`src/rtl/mac_acc_pkg.sv`:
```
// Shared state encoding and default widths for the mac_acc output-stage accumulator.
package mac_acc_pkg;

    localparam int MAC_PROD_W = 20;
    localparam int MAC_ACC_W  = 28;
    localparam int MAC_OUT_W  = 24;

    typedef enum logic [1:0] {
        ACC_IDLE = 2'd0,
        ACC_RUN  = 2'd1,
        ACC_OUT  = 2'd2
    } acc_state_e;

endpackage

```
`src/rtl/mac_acc_sat.sv`:
```
// Combinational ACC_W -> OUT_W reduction: clamp with flag under MAC_ACC_SAT_EN, plain wrap otherwise.
// Latency: 0 cycles (pure logic). Backpressure: none, no handshake on this path.
module mac_acc_sat #(
    parameter int ACC_W = 28,
    parameter int OUT_W = 24
) (
    input  logic [ACC_W-1:0] acc_i,
    output logic [OUT_W-1:0] dat_o,
    output logic             sat_o
);

`ifdef MAC_ACC_SAT_EN
    logic ovf;

    // The value fits only if every bit from the output sign bit upward matches.
    assign ovf = !((&acc_i[ACC_W-1:OUT_W-1]) || !(|acc_i[ACC_W-1:OUT_W-1]));

    always_comb begin
        dat_o = acc_i[OUT_W-1:0];
        sat_o = 1'b0;
        if (ovf) begin
            sat_o = 1'b1;
            dat_o = acc_i[ACC_W-1] ? {1'b1, {(OUT_W-1){1'b0}}} : {1'b0, {(OUT_W-1){1'b1}}};
        end
    end
`else
    logic unused_hi;

    assign unused_hi = ^acc_i[ACC_W-1:OUT_W];
    assign dat_o     = acc_i[OUT_W-1:0];
    assign sat_o     = 1'b0;
`endif

endmodule

```
`src/rtl/mac_acc.sv`:
```
// Sums cfg_len signed products per group into one result; MAC_ACC_SAT_EN selects clamping output.
// Latency: result valid the cycle after the group's last beat. Backpressure: in_rdy follows out_rdy while a result is held.
module mac_acc
    import mac_acc_pkg::*;
#(
    parameter int IN_W  = MAC_PROD_W,
    parameter int CNT_W = 8,
    parameter int ACC_W = MAC_ACC_W,
    parameter int OUT_W = MAC_OUT_W
) (
    input  logic             clk,
    input  logic             rst_n,
    input  logic [CNT_W-1:0] cfg_len,
    input  logic             in_vld,
    output logic             in_rdy,
    input  logic [IN_W-1:0]  in_dat,
    output logic             out_vld,
    input  logic             out_rdy,
    output logic [OUT_W-1:0] out_dat,
    output logic             out_sat,
    output logic             busy
);

    acc_state_e       state_q, state_d;
    logic [ACC_W-1:0] acc_q, acc_d, sum;
    logic [CNT_W-1:0] cnt_q, cnt_d, len_q, len_d, len_eff;
    logic [OUT_W-1:0] out_dat_q, out_dat_d, fmt_dat;
    logic             out_sat_q, out_sat_d, fmt_sat;
    logic             beat, load;

    assign in_rdy  = (state_q == ACC_OUT) ? out_rdy : 1'b1;
    assign beat    = in_vld & in_rdy;
    assign out_vld = (state_q == ACC_OUT);
    assign busy    = (state_q != ACC_IDLE);
    assign out_dat = out_dat_q;
    assign out_sat = out_sat_q;
    assign len_eff = (cfg_len == '0) ? CNT_W'(1) : cfg_len;

    // Only a running group adds onto acc_q; any other beat starts a fresh sum.
    assign sum = ((state_q == ACC_RUN) ? acc_q : '0)
               + {{(ACC_W-IN_W){in_dat[IN_W-1]}}, in_dat};

    mac_acc_sat #(
        .ACC_W (ACC_W),
        .OUT_W (OUT_W)
    ) u_sat (
        .acc_i (sum),
        .dat_o (fmt_dat),
        .sat_o (fmt_sat)
    );

    always_comb begin
        state_d   = state_q;
        acc_d     = acc_q;
        cnt_d     = cnt_q;
        len_d     = len_q;
        out_dat_d = out_dat_q;
        out_sat_d = out_sat_q;
        load      = 1'b0;
        case (state_q)
            ACC_IDLE, ACC_OUT: begin
                if (state_q == ACC_OUT && out_rdy) state_d = ACC_IDLE;
                // A beat in OUT can only coincide with the result handshake.
                if (beat) begin
                    acc_d = sum;
                    cnt_d = CNT_W'(1);
                    len_d = len_eff;
                    if (len_eff == CNT_W'(1)) begin
                        load    = 1'b1;
                        state_d = ACC_OUT;
                    end else begin
                        state_d = ACC_RUN;
                    end
                end
            end
            ACC_RUN: begin
                if (beat) begin
                    acc_d = sum;
                    cnt_d = cnt_q + CNT_W'(1);
                    if (cnt_d == len_q) begin
                        load    = 1'b1;
                        state_d = ACC_OUT;
                    end
                end
            end
            default: state_d = ACC_IDLE;
        endcase
        if (load) begin
            out_dat_d = fmt_dat;
            out_sat_d = fmt_sat;
        end
    end

    always_ff @(posedge clk or negedge rst_n) begin
        if (!rst_n) begin
            state_q   <= ACC_IDLE;
            acc_q     <= '0;
            cnt_q     <= '0;
            len_q     <= '0;
            out_dat_q <= '0;
            out_sat_q <= 1'b0;
        end else begin
            state_q   <= state_d;
            acc_q     <= acc_d;
            cnt_q     <= cnt_d;
            len_q     <= len_d;
            out_dat_q <= out_dat_d;
            out_sat_q <= out_sat_d;
        end
    end

endmodule

```
`config.mk`:
```
export PLATFORM = ihp-sg13g2
export DESIGN_NAME = mac_acc
export DESIGN_NICKNAME = d
export VERILOG_FILES = /design/src/rtl/mac_acc_pkg.sv /design/src/rtl/mac_acc_sat.sv /design/src/rtl/mac_acc.sv
export SDC_FILE = /design/constraint.sdc
export NUM_CORES = 1
export LEC_CHECK = 0
export CAP_MARGIN = 15
export CELL_PAD_IN_SITES_DETAIL_PLACEMENT = 0
export CELL_PAD_IN_SITES_GLOBAL_PLACEMENT = 1
export CORE_UTILIZATION = 45
export CTS_CLUSTER_SIZE = 6
export DETAILED_ROUTE_END_ITERATION = 6
export DONT_BUFFER_PORTS = 1
export GPL_TIMING_DRIVEN = 0
export PLACE_DENSITY_LB_ADDON = 0.1
export SLEW_MARGIN = 20
export SYNTH_ARGS = -nofsm -noshare
export SYNTH_HDL_FRONTEND = slang
export SYNTH_SLANG_ARGS = --single-unit
```
`constraint.sdc`:
```
create_clock -name clk -period 1.75 [get_ports clk]
set_input_delay 0.0875 -clock clk [delete_from_list [all_inputs] [get_ports clk]]
set_output_delay 0.0875 -clock clk [all_outputs]
set_load 0.005 [all_outputs]
```
======== Word-level counts from Yosys, hierarchy flattened ========
Cells that the tools add are included.
storage, ports and cells
  register bits after elaboration ......... 70
  logic and storage cells ................. 44
operators by class
  add/subtract/negate cells ............... 2
  equal/unequal tests ..................... 8
  multiplexer cells ....................... 17
  bitwise logic cells ..................... 1
  reduce and logical (&&, ||, !) cells .... 11
operators with widths
  kind                                                    count
  adder 28 bit                                            1
  2-to-1 mux 28 bit                                       1
  2-to-1 mux 8 bit                                        3
  one-hot mux 8 bit (2 select lines)                      1
  2-to-1 mux 2 bit                                        5
  adder 8 x 1 -> 8 bit (second input constant)            1
  == test 8 x 1 -> 1 bit (second input constant)          1
  == test 8 bit                                           1
  zero test 8 bit                                         1
  AND reduction 3 bit                                     2
  2-to-1 mux 1 bit                                        5
  inequality test 2 bit (second input constant)           2
  one-hot mux 2 bit (2 select lines)                      1
  AND reduction 2 bit                                     2
  nonzero test 2 bit                                      2
  inequality test 3 bit (second input constant)           1
  OR reduction 3 bit                                      1
  == test 2 x 1 -> 1 bit (second input constant)          1
  == test 2 bit (second input constant)                   1
  zero test 2 bit                                         1
  inequality test 2 x 1 -> 1 bit (second input constant)  1
  one-hot mux 1 bit (2 select lines)                      1
  OR reduction 2 bit                                      1
  bitwise AND 1 bit                                       1
  logical AND 1 bit                                       1

======== Depth between registers and ports, before layout ========
Gate-level depths: netlist of run 1.
  depth in word-level cells ............... 6
  mapped depth ............................ 13

======== Modules after synthesis ========
From an unflattened synthesis of run 1, not the netlist that was laid out.
second synthesis, totals
  cell total of the unflattened synthesis .. 750
  area total of the unflattened synthesis .. 10448.1 µm²
modules (own cells, without submodules)
  module       times used  cells an instance  area an instance (µm²)  seq. area each (µm²)
  mac_acc      1           724                10259.4                 3478.2
  mac_acc_sat  1           26                 188.7                   0.0

======== Worst setup path after synthesis of run 1 ========
No wires, ideal clock.
  kind .................................... register to register
  from .................................... register state_q[0]
  to ...................................... register acc_q[23]
  setup time .............................. 0.126 ns
  arrival ................................. 1.562 ns
  setup slack ............................. 0.062 ns
  stages on the path, launching flop included .. 13
  buffers on the path ..................... 3
  clock period less this slack ............ 1.688 ns
  cell sequence ........................... dfrbpq_1 nor2b_2 buf_8 nand2_2 a221oi_1 and4_1 a221oi_1 buf_4 a21oi_2 or2_1 buf_8 mux2_1 nand3b_1
on the way
  cells in the longest elaborated chain, start to end .. 4
  elaborated cells on any way between the ends .. 9
  classes of those cells .................. add/sub: 1; eq/ne: 2; mux: 2; bitwise: 1; reduce/logical: 3
ends and longest elaborated chain
  what                                                  line            text
  start: declaration                                    mac_acc.sv:24   acc_state_e state_q, state_d;
  start signal: assignment                              mac_acc.sv:103  state_q <= state_d;
  branches (longest 4 deep; another with adder 28 bit)  n/a
  end signal: assignment                                mac_acc.sv:97   acc_q <= '0;
  end signal: assignment                                mac_acc.sv:104  acc_q <= acc_d;
  end: declaration                                      mac_acc.sv:25   logic [ACC_W-1:0] acc_q, acc_d, sum;
Parallel ways; which one is timed is not known.
A chain may end at the register's enable or synchronous reset.

======== Final worst setup path of run 1 ========
  from .................................... register state_q[1]
  to ...................................... register out_dat_q[17], in the netlist out_dat[17]
on the way
  cells in the longest elaborated chain, start to end .. 5
  elaborated cells on any way between the ends .. 11
  classes of those cells .................. add/sub: 1; eq/ne: 2; mux: 5; bitwise: 1; reduce/logical: 2
ends and longest elaborated chain
  what                                                  line            text
  branches (longest 5 deep; another with adder 28 bit)  n/a
  end signal: assignment                                mac_acc.sv:107  out_dat_q <= out_dat_d;
  end: declaration                                      mac_acc.sv:27   logic [OUT_W-1:0] out_dat_q, out_dat_d, fmt_dat;
Parallel ways; which one is timed is not known.

==> results_dict.tcl, run 1 <==
set metrics [dict create \
    run_status "complete, but fails checks" \
    failing_checks "max-fanout violations, negative setup slack" \
    tap_cells 0 \
    top_level_ports 60 \
    number_of_max_fanout_violations_in_the_final_report 4 \
    total_routing_usage_reported_by_global_routing_pct 10.8 \
    p_comb_share_pct 52.0 \
    grt_util_metal3_pct 16.7 \
    wl_per_cell_um 29.2 \
    r2r_cells 15 \
    critical_register_to_register_path_startpoint "state_q[1]" \
    sequential_share_of_power_pct 30.2 \
    worst_setup_path_endpoint "out_dat[17]" \
    placement.io_buffers 0 \
    synth_nets 801 \
    clk_latency_ns 0.30 \
    share_clk_of_total_power_pct 17.8 \
    start_util_pct 46.1 \
    wirelength_um 27600 \
    timing.clock.skew_ns 0.00419 \
    critical_path_class "flip-flop to flip-flop" \
    static-leakage-power_nw 659 \
    numPlacedInstances 818 \
    floorplan.die.width_um 185 \
    syn2layout_area_growth_pct 29.1 \
    timing.final.hold_violations 0 \
    worst-slew-pin-transition_ns 0.641 \
    use_metal4_pct 0.354 \
    ys_ff_latch 66 \
    ant_nets 0 \
    worst_setup_path_startpoint "state_q[1]" \
    metal3RoutedLength_um 12000 \
    cell_rows 39 \
    r2r_end "out_dat[17]" \
    synth_commonest_cells "o21ai_1, nand2_1, dfrbpq_1, nor2_1, a21oi_1" \
    cell_type_contributing_the_most_total_cell_area_after_synthesis "dfrbpq_1" \
    synth.lib_cells_used.distinct 35 \
    layout_worst_path_cycle_share_pct 112 \
    drt_pass1_iterations 5 \
    clock_tree.root_cell "buf_8" \
    cp-start-kind "flip-flop" \
    worst_ep_required_time_ns 1.92 \
    period_needed_ns 1.96 \
    hold_path.class "primary input to asynchronous set/reset pin" \
    reg_clk_slew_reported_paths_ns 0.03 \
    timing_max_transition_violations_final 0 \
    synth.most_common_cell "o21ai_1" \
    synth.area.top_cells "dfrbpq_1, o21ai_1, nand2_1" \
    die_area_um2 34300 \
    metal4_wire_len_um 1420 \
    clock_tree.buffer_depth 2 \
    critPathCaptureType "flip-flop" \
    htreeDepth 4 \
    mappedNetlistArea_um2 10200 \
    fillerInstances 1205 \
    timing.fmax_mhz 510 \
    post_synth_inst_count 769 \
    global_route_metal2_usage_pct 27.6 \
    fin_cells 944 \
    synthDominantCellAreaShare_pct 31.8 \
    cp.arrival_ns 2.13 \
    initialDrtViolationCount 452 \
    routabilityCongestion 0.479 \
    internal_power_w 0.00729 \
    ant_diodes 0 \
    maxSlewHeadroom_pct 74.4 \
    fp.dieH_um 185 \
    timing.critical_path.fanout_max 5 \
    post_drt_via_cell_ratio 6.51 \
    grt_pass1_vias 5802 \
    drv_cap 0 \
    synthesis.yosys.warnings 1 \
    post_dp_hpwl_um 19800 \
    r2r_setup_slack_ns -0.21 \
    metal2Wirelength_um 14100 \
    post-layout-total-power_w 0.0113 \
    core_region_area_um2 22100 \
    grt_setup_unrepaired "true" \
    switchingPower_w 0.00396 \
    globalRoute.totalOverflow 0 \
    drc 0 \
    tritoncts.num_buffers 17 \
    grt_max_degree 67 \
    antenna_found_initial 0 \
    post_synthesis_sequential_area_ratio_pct 31.8 \
    holdWs_ns 0.00770 \
    dominantRegCellSynth "dfrbpq_1" \
    clock-sinks 66 \
    num-nets-final 964 \
    first_pass_grt_wire_length_um 41400 \
    final.setup.worst_slack_ns -0.211 \
    setup_viol 24 \
    peakVddDrop_mv 14.5 \
    route.vias.total 6144 \
    cts_tree "built" \
    power_density_nw_per_um2 857 \
    power.share.switching_pct 35.2 \
    proportion_of_layout_cells_with_a_drive_suffix_above_1_pct 14.4 \
    postSynthAreaPerCell_um2 13.2 \
    gr-max-usage-layer "Metal2" \
]
==> critical path, stage by stage (launching register included) <==
cell	delay, ns
dfrbpq_2	0.19
buf_2	0.08
nor2b_2	0.07
buf_8	0.09
buf_16	0.07
nand2_2	0.05
a221oi_1	0.23
and4_1	0.21
a221oi_1	0.10
buf_4	0.12
buf_1	0.08
buf_8	0.08
a21o_1	0.11
a221oi_1	0.17
xnor2_1	0.13
o21ai_1	0.07
==> cell usage in the layout (no fill, tap or decap), types with 9 or more instances in the layout <==
cell type / synthesis / routed
and2_1: 20 / 20
buf_8: 6 / 26
buf_2: 15 / 31
buf_4: 12 / 15
a21o_1: 23 / 21
a21oi_1: 46 / 41
dlygate4sd3_1: 0 / 15
dfrbpq_1: 66 / 53
nand3_1: 28 / 28
nor2b_1: 19 / 18
a22oi_1: 23 / 23
buf_16: 0 / 29
and3_1: 10 / 9
and4_1: 13 / 12
dfrbpq_2: 0 / 13
nand2_1: 87 / 86
xnor2_1: 31 / 31
xor2_1: 19 / 19
o21ai_1: 104 / 104
nor2_1: 55 / 52
inv_1: 31 / 45
nand2b_1: 19 / 19
buf_1: 44 / 122
mux2_1: 20 / 20
nor3_1: 21 / 20
nor4_1: 10 / 9
a221oi_1: 12 / 12
==> state kept, by name (all words and copies together), names as in the netlist <==
name,count
state_q,2
acc_q,24
out_dat,24
cnt_q,8
len_q,8
==> through the flow <==
step	area (µm²)	util [%]	setup WS [ns]	TNS (ns)
2_1_floorplan	10200	-	0.0618	0
6_report	13100	59.4	-0.211	-2.02
3_5_place_dp	10500	47.7	-1.10	-48.41
3_3_place_gp	10200	46.1	-0.294	-10.68
4_1_cts	12600	57.0	-0.144	-1.29
5_1_grt	13100	59.4	-0.319	-5.09
==> final cells by class <==
type	instances	area, µm²	area share [%]
inverters	32	176	1.34
multi-input cells	593	6050	46.1
clock inverters	14	76.2	0.581
plain buffers	65	789	6.01
flip-flops and latches	66	3260	24.8
repair buffers	156	2020	15.4
tie cells	1	7.26	0.0553
clock buffers	17	749	5.71
==> repair_timing <==
item | in CTS | in global routing
setup endpoints to repair | 64 | 58
hold endpoints to repair | 83 | 21
gates cloned | 0 | 0
pin swaps | 54 | 43
setup buffers | 68 | 34
resized for setup | 114 | 49
hold buffers | 13 | 3
==> cell families (layout without fill, tap and decap cells) <==
| logic type | after synthesis | in the layout | share of synthesized area [%] |
|---|---|---|---|
| AND/OR/NAND/NOR | 313 | 313 | 27.4 |
| other | 1 | 1 | 0.0714 |
| AO/OA/AOI/OAI | 210 | 210 | 20.7 |
| flip-flops | 66 | 66 | 31.8 |
| multiplexers | 20 | 20 | 3.57 |
| XOR/XNOR | 50 | 50 | 7.14 |
| buffers and inverters | 109 | 284 | 9.32 |
==> power groups by stage <==
stage | sequential [W] | combinational [W] | clock, W
6_report | 0.00339 | 0.00585 | 0.00201
5_1_grt | 0.00347 | 0.00634 | 0.00209
4_1_cts | 0.00339 | 0.00536 | 0.00203
3_5_place_dp | 0.00334 | 0.00449 | 0
3_3_place_gp | 0.00333 | 0.00419 | 0
2_1_floorplan | 0.00322 | 0.00330 | 0
==> how the worst min path moves through the flow <==
stage,slack (ns),end,cells past startpoint
6_report,0.008,acc_q[11],1
5_1_grt,0.009,acc_q[0],3
4_1_cts,-0.09,acc_q[18],0
3_5_place_dp,0.22,state_q[0],2
3_3_place_gp,0.22,len_q[5],1
2_1_floorplan,0.18,acc_q[0],0
==> routing by layer <==
| metal | vias up | part of all wire, % |
|---|---|---|
| Metal1 | 3039 | - |
| Metal2 | 2888 | 51 |
| Metal3 | 217 | 44 |
| Metal4 | 0 | 5.2 |
| Metal5 | - | 0 |
(Power assumes the default switching activity.)
==> run 2: changes to the inputs <==
- CORE_ASPECT_RATIO: unset -> 1.1
==> run 2 against run 1 <==
  * The flow still finishes with violations (max-fanout violations, negative setup slack)
  * Clock skew rose by 0.0022 ns
  * Core utilization fell by 2.3 points
  * Final cell count fell by 2.0%
  * Hold slack improved by 0.014 ns
  * Global-route usage fell by 0.23 points
  * Sequential share of layout area rose by 0.82 points
  * Largest cell class unchanged
  * Largest power group unchanged
==> results_dict.tcl, run 2 (same netlist as run 1, synthesis figures left out) <==
set metrics [dict create \
    timing.clock.skew_ns 0.00636 \
    routabilityCongestion 0.504 \
    route.vias.total 6111 \
    use_metal4_pct 0.576 \
    global_route_metal2_usage_pct 26.7 \
    final.setup.worst_slack_ns -0.184 \
    layout_worst_path_cycle_share_pct 110 \
    critical_path.top_delay_family "compound AO/OA/AOI/OAI gates" \
    num-nets-final 945 \
    static-leakage-power_nw 678 \
    numPlacedInstances 818 \
    cell_rows 41 \
    peakVddDrop_mv 10.6 \
    total_routing_usage_reported_by_global_routing_pct 10.6 \
    critPathMaxStageDelay_ns 0.20 \
    grt_max_degree 67 \
    sequential_share_of_power_pct 30.9 \
    core_region_area_um2 22200 \
    cp.arrival_ns 2.11 \
    tritoncts.num_buffers 17 \
    clock_tree.buffer_depth 2 \
    critPathCaptureType "flip-flop" \
    drc 0 \
    timing.critical_path.fanout_max 6 \
    die_area_um2 34400 \
    grt_pass1_vias 5840 \
    number_of_max_fanout_violations_in_the_final_report 2 \
    syn2layout_area_growth_pct 24.6 \
    post_dp_hpwl_um 19400 \
    timing.final.hold_violations 0 \
    grt_util_metal3_pct 16.3 \
    fin_cells 925 \
    antenna_found_initial 0 \
    power_density_nw_per_um2 861 \
    critical_path_class "flip-flop to flip-flop" \
    fin_tns_setup_ns -2.78 \
    cp-start-kind "flip-flop" \
    globalRoute.totalOverflow 0 \
    cts_tree "built" \
    r2r_cells 13 \
    worst_ep_required_time_ns 1.92 \
    floorplan.die.width_um 178 \
    fp.dieH_um 193 \
    clock_tree.root_cell "buf_8" \
    switchingPower_w 0.00385 \
    htreeDepth 4 \
    power.share.switching_pct 35.4 \
    wirelength_um 26800 \
    initialDrtViolationCount 423 \
    critical_register_to_register_path_startpoint "state_q[0]" \
    ant_diodes 0 \
    clk_latency_ns 0.30 \
    timing_max_transition_violations_final 0 \
    post-layout-total-power_w 0.0109 \
    maxSlewHeadroom_pct 87.1 \
    share_clk_of_total_power_pct 18.5 \
    grt_setup_unrepaired "true" \
    run_status "complete, but fails checks" \
    fillerInstances 1256 \
    post_drt_via_cell_ratio 6.61 \
    timing.fmax_mhz 517 \
    worst_setup_path_startpoint "state_q[0]" \
    worst_setup_path_endpoint "acc_q[21]" \
    period_needed_ns 1.93 \
    wl_per_cell_um 28.9 \
    first_pass_grt_wire_length_um 40800 \
    setup_viol 31 \
    hold_path.class "primary input to flip-flop" \
    start_util_pct 45.9 \
    end_of_flow_core_utilization_pct 57.1 \
    r2r_setup_slack_ns -0.18 \
    ant_nets 0 \
    path_buf_inv 4 \
    worst_path_max_delay_cell "dfrbpq_2" \
    drv_cap 0 \
    drt_pass1_iterations 5 \
    most-common-layout-cells "buf_1, o21ai_1, nand2_1" \
    r2r_end "acc_q[21]" \
    setup_slack_placement_ns -1.18 \
    critical_path.cell_chain "nor2b_2 -> buf_8 -> buf_16 -> nand2_2 -> a221oi_1 -> buf_2 -> and4_1 -> a221oi_1 -> buf_4 -> a21oi_2 -> o21ai_1 -> a221oi_1 -> and4_1" \
    worst-slew-pin-transition_ns 0.324 \
    clock-sinks 66 \
    top_level_ports 60 \
    internal_power_w 0.00705 \
    hold_start "in_dat[1]" \
    reg_clk_slew_reported_paths_ns 0.03 \
    critical_path_depth 13 \
    tap_cells 0 \
    placement.io_buffers 0 \
    worst_path_most_repeated_cell "a221oi_1" \
    failing_checks "max-fanout violations, negative setup slack" \
    gr-max-usage-layer "Metal2" \
    p_comb_share_pct 50.6 \
    mostFrequentLayoutCell "buf_1" \
    proportion_of_layout_cells_with_a_drive_suffix_above_1_pct 13.1 \
]
## run 2: cell types whose count changed in the layout (fill, tap and decap cells not counted), moves of 2 or more
cell / change
buf_1: -12
dfrbpq_2: -5
dlygate4sd3_1: -2
buf_16: -8
dfrbpq_1: +5
buf_4: +2
## run 2: worst min-delay path by stage
stage	cells past startpoint	endpoint
final	3	acc_q[1]
after global routing	3	acc_q[1]
after CTS	0	out_dat[21]
after detailed placement	1	len_q[5]
after global placement	2	state_q[0]
after floorplan	0	acc_q[0]
## run 2: power groups by stage
stage | clock network [W] | logic, W | registers, W
global route | 0.00211 | 0.00601 | 0.00344
detailed placement | 0 | 0.00447 | 0.00334
finish | 0.00201 | 0.00552 | 0.00337
CTS | 0.00204 | 0.00520 | 0.00337
floorplan | 0 | 0.00330 | 0.00322
global placement | 0 | 0.00415 | 0.00332
## run 2: worst min-delay path, stage by stage
cell,delay [ns]
buf_8,0.07
a21oi_1,0.07
o21ai_1,0.05
## run 2: per-layer routing
metal	share of wire (%)	wire [µm]	vias up
Metal5	0.17	45	-
Metal3	43	11400	246
Metal4	6.0	1600	4
Metal1	-	-	3015
Metal2	51	13700	2846
## run 2: per-stage QoR
step / hold slack, ns / instance area [µm²]
after floorplan: 0.185 / 10200
after global placement: 0.221 / 10200
after detailed placement: 0.221 / 10500
after CTS: -0.0852 / 12400
after global routing: 0.0172 / 12700
final: 0.0219 / 12700
## run 2: area by class of cell
cell class / count / area [µm²] / share of cell area [%]
multi-input combinational: 593 / 6030 / 47.6
sequential: 66 / 3250 / 25.6
timing repair buffer: 135 / 1660 / 13.1
clock buffer: 17 / 749 / 5.92
buffer: 67 / 720 / 5.69
inverter: 32 / 176 / 1.39
clock inverter: 14 / 76.2 / 0.602
tie: 1 / 7.26 / 0.0573
## run 2: timing repair
action                     4_1_cts  5_1_grt
resized for setup              101       24
setup endpoints to repair       65       56
setup buffers                   55       22
hold buffers                    12        2
hold endpoints to repair        81       66
pin swaps                       34       20
==> run 3: changes to the inputs <==
- CORE_MARGIN: unset -> 24
- RECOVER_POWER: unset -> 50
==> run 3 against run 2 <==
  * The run still ends with max-fanout violations, negative setup slack unresolved
  * Sequential cell count unchanged
  * Count of clock-buffer cells in the layout did not move
  * Hold slack better by 0.0057 ns
  * Die area is 15% higher
  * Non-clock buffer count rose by 23
  * Clock skew increased by 0.0015 ns
  * Final area grew 3.2%
  * Sequential power hardly changed
  * Combinational power increased by 4.7%
  * Wire length increased by 2.5%
  * Critical path type unchanged
  * Largest cell class unchanged
==> results_dict.tcl, run 3 (same netlist as run 1, synthesis figures left out) <==
set metrics [dict create \
    run_status "complete, but fails checks" \
    failing_checks "max-fanout violations, negative setup slack" \
    cell_rows 41 \
    post_drt_via_cell_ratio 6.52 \
    htreeDepth 4 \
    gr-max-usage-layer "Metal2" \
    timing_max_transition_violations_final 0 \
    hold_path.class "primary input to flip-flop" \
    grt_pass1_vias 5743 \
    maxSlewHeadroom_pct 62.5 \
    grt_setup_unrepaired "true" \
    clock_tree.buffer_depth 2 \
    fillerInstances 1247 \
    drc 0 \
    placement.io_buffers 0 \
    drv_cap 0 \
    mostFrequentLayoutCell "buf_1" \
    wl_per_cell_um 28.9 \
    cp-start-kind "flip-flop" \
    ant_nets 0 \
    peakVddDrop_mv 11.3 \
    timing.clock.skew_ns 0.00791 \
    top_level_ports 60 \
    number_of_max_fanout_violations_in_the_final_report 2 \
    most-common-layout-cells "buf_1, o21ai_1, nand2_1" \
    clock-sinks 66 \
    critical_path_class "flip-flop to flip-flop" \
    globalRoute.totalOverflow 0 \
    holdWs_ns 0.0276 \
    die_area_um2 39300 \
    timing.final.hold_violations 0 \
    cp.arrival_ns 2.14 \
    final.setup.worst_slack_ns -0.212 \
    use_metal4_pct 0.0568 \
    initialDrtViolationCount 505 \
    worst_ep_required_time_ns 1.93 \
    grt_max_degree 67 \
    drt_pass1_iterations 5 \
    syn2layout_area_growth_pct 28.5 \
    start_util_pct 45.9 \
    global_route_metal2_usage_pct 23.8 \
    layout_worst_path_cycle_share_pct 112 \
    clk_latency_ns 0.30 \
    ant_diodes 0 \
    post_dp_hpwl_um 19900 \
    core_region_area_um2 22200 \
    route.vias.total 6177 \
    critPathCaptureType "flip-flop" \
    worst-slew-pin-transition_ns 0.941 \
    setup_viol 31 \
    timing.fmax_mhz 510 \
    routabilityCongestion 0.518 \
    tap_cells 0 \
    floorplan.die.width_um 191 \
    tritoncts.num_buffers 17 \
    clock_tree.root_cell "buf_8" \
    num-nets-final 968 \
    grt_util_metal3_pct 14.1 \
    end_of_flow_core_utilization_pct 58.9 \
    post-layout-total-power_w 0.0112 \
    proportion_of_layout_cells_with_a_drive_suffix_above_1_pct 13.7 \
    fin_tns_setup_ns -2.79 \
    reg_clk_slew_reported_paths_ns 0.03 \
    total_routing_usage_reported_by_global_routing_pct 9.22 \
    first_pass_grt_wire_length_um 40800 \
    wirelength_um 27400 \
    cts_tree "built" \
    power_density_nw_per_um2 854 \
    static-leakage-power_nw 662 \
    period_needed_ns 1.96 \
    fp.dieH_um 206 \
    setup_slack_placement_ns -1.18 \
    timing.critical_path.fanout_max 6 \
    antenna_found_initial 0 \
]
-- run 3: critical path: stages, from the launching register on --
cell and delay (ns):
dfrbpq_2 0.20, nor2b_2 0.12, buf_8 0.09, buf_16 0.07
buf_1 0.10, buf_16 0.10, buf_16 0.07, nand3_1 0.09
a21o_1 0.14, a21o_1 0.14, a21o_2 0.17, a21o_1 0.14
a221oi_1 0.13, buf_2 0.12, buf_1 0.07, or2_1 0.06
o21ai_1 0.04
-- run 3: what timing repair did --
action / 4_1_cts / 5_1_grt
pin swaps: 42 / 37
hold buffers: 13 / 2
setup buffers: 68 / 38
endpoints found under the setup margin: 65 / 57
hold endpoints to repair: 77 / 64
resized for setup: 113 / 43
-- run 3: metrics by stage --
stage	area [µm²]	cells
final	13100	948
after global routing	13100	948
after detailed placement	10500	818
after global placement	10200	769
after CTS	12600	916
after floorplan	10200	769
-- run 3: area by class of cell --
| type | count | area (µm²) | area share, % |
|---|---|---|---|
| Buffer | 64 | 753 | 5.76 |
| Multi-Input combinational cell | 593 | 6070 | 46.4 |
| Timing Repair Buffer | 161 | 1990 | 15.2 |
| Tie cell | 1 | 7.26 | 0.0555 |
| Clock buffer | 17 | 749 | 5.74 |
| Clock inverter | 14 | 76.2 | 0.583 |
| Sequential cell | 66 | 3250 | 24.9 |
| Inverter | 32 | 176 | 1.35 |
-- run 3: worst paths after layout --
kind	from	to	slack, ns	depth (start not counted)
worst min register to register	out_dat[9]	out_dat[9]	0.29	2
worst max register to register	state_q[0]	acc_q[22]	-0.21	16
worst max-delay path	state_q[0]	acc_q[22]	-0.21	16
worst min-delay path	in_dat[1]	acc_q[1]	0.03	3
min in group asynchronous	rst_n	acc_q[9]	0.37	1
max in group asynchronous	rst_n	len_q[3]	0.90	1
-- run 3: power breakdown --
group          internal, W  switching (W)  total, W
clock              0.00139       0.000610   0.00200
sequential         0.00303       0.000343   0.00338
combinational      0.00283        0.00295   0.00578
total              0.00726        0.00390    0.0112
-- run 3: per-layer routing --
metal   wire [µm]  vias up
Metal1          -     3057
Metal2      14200     2899
Metal3      11900      219
Metal4       1270        2
Metal5         39        -
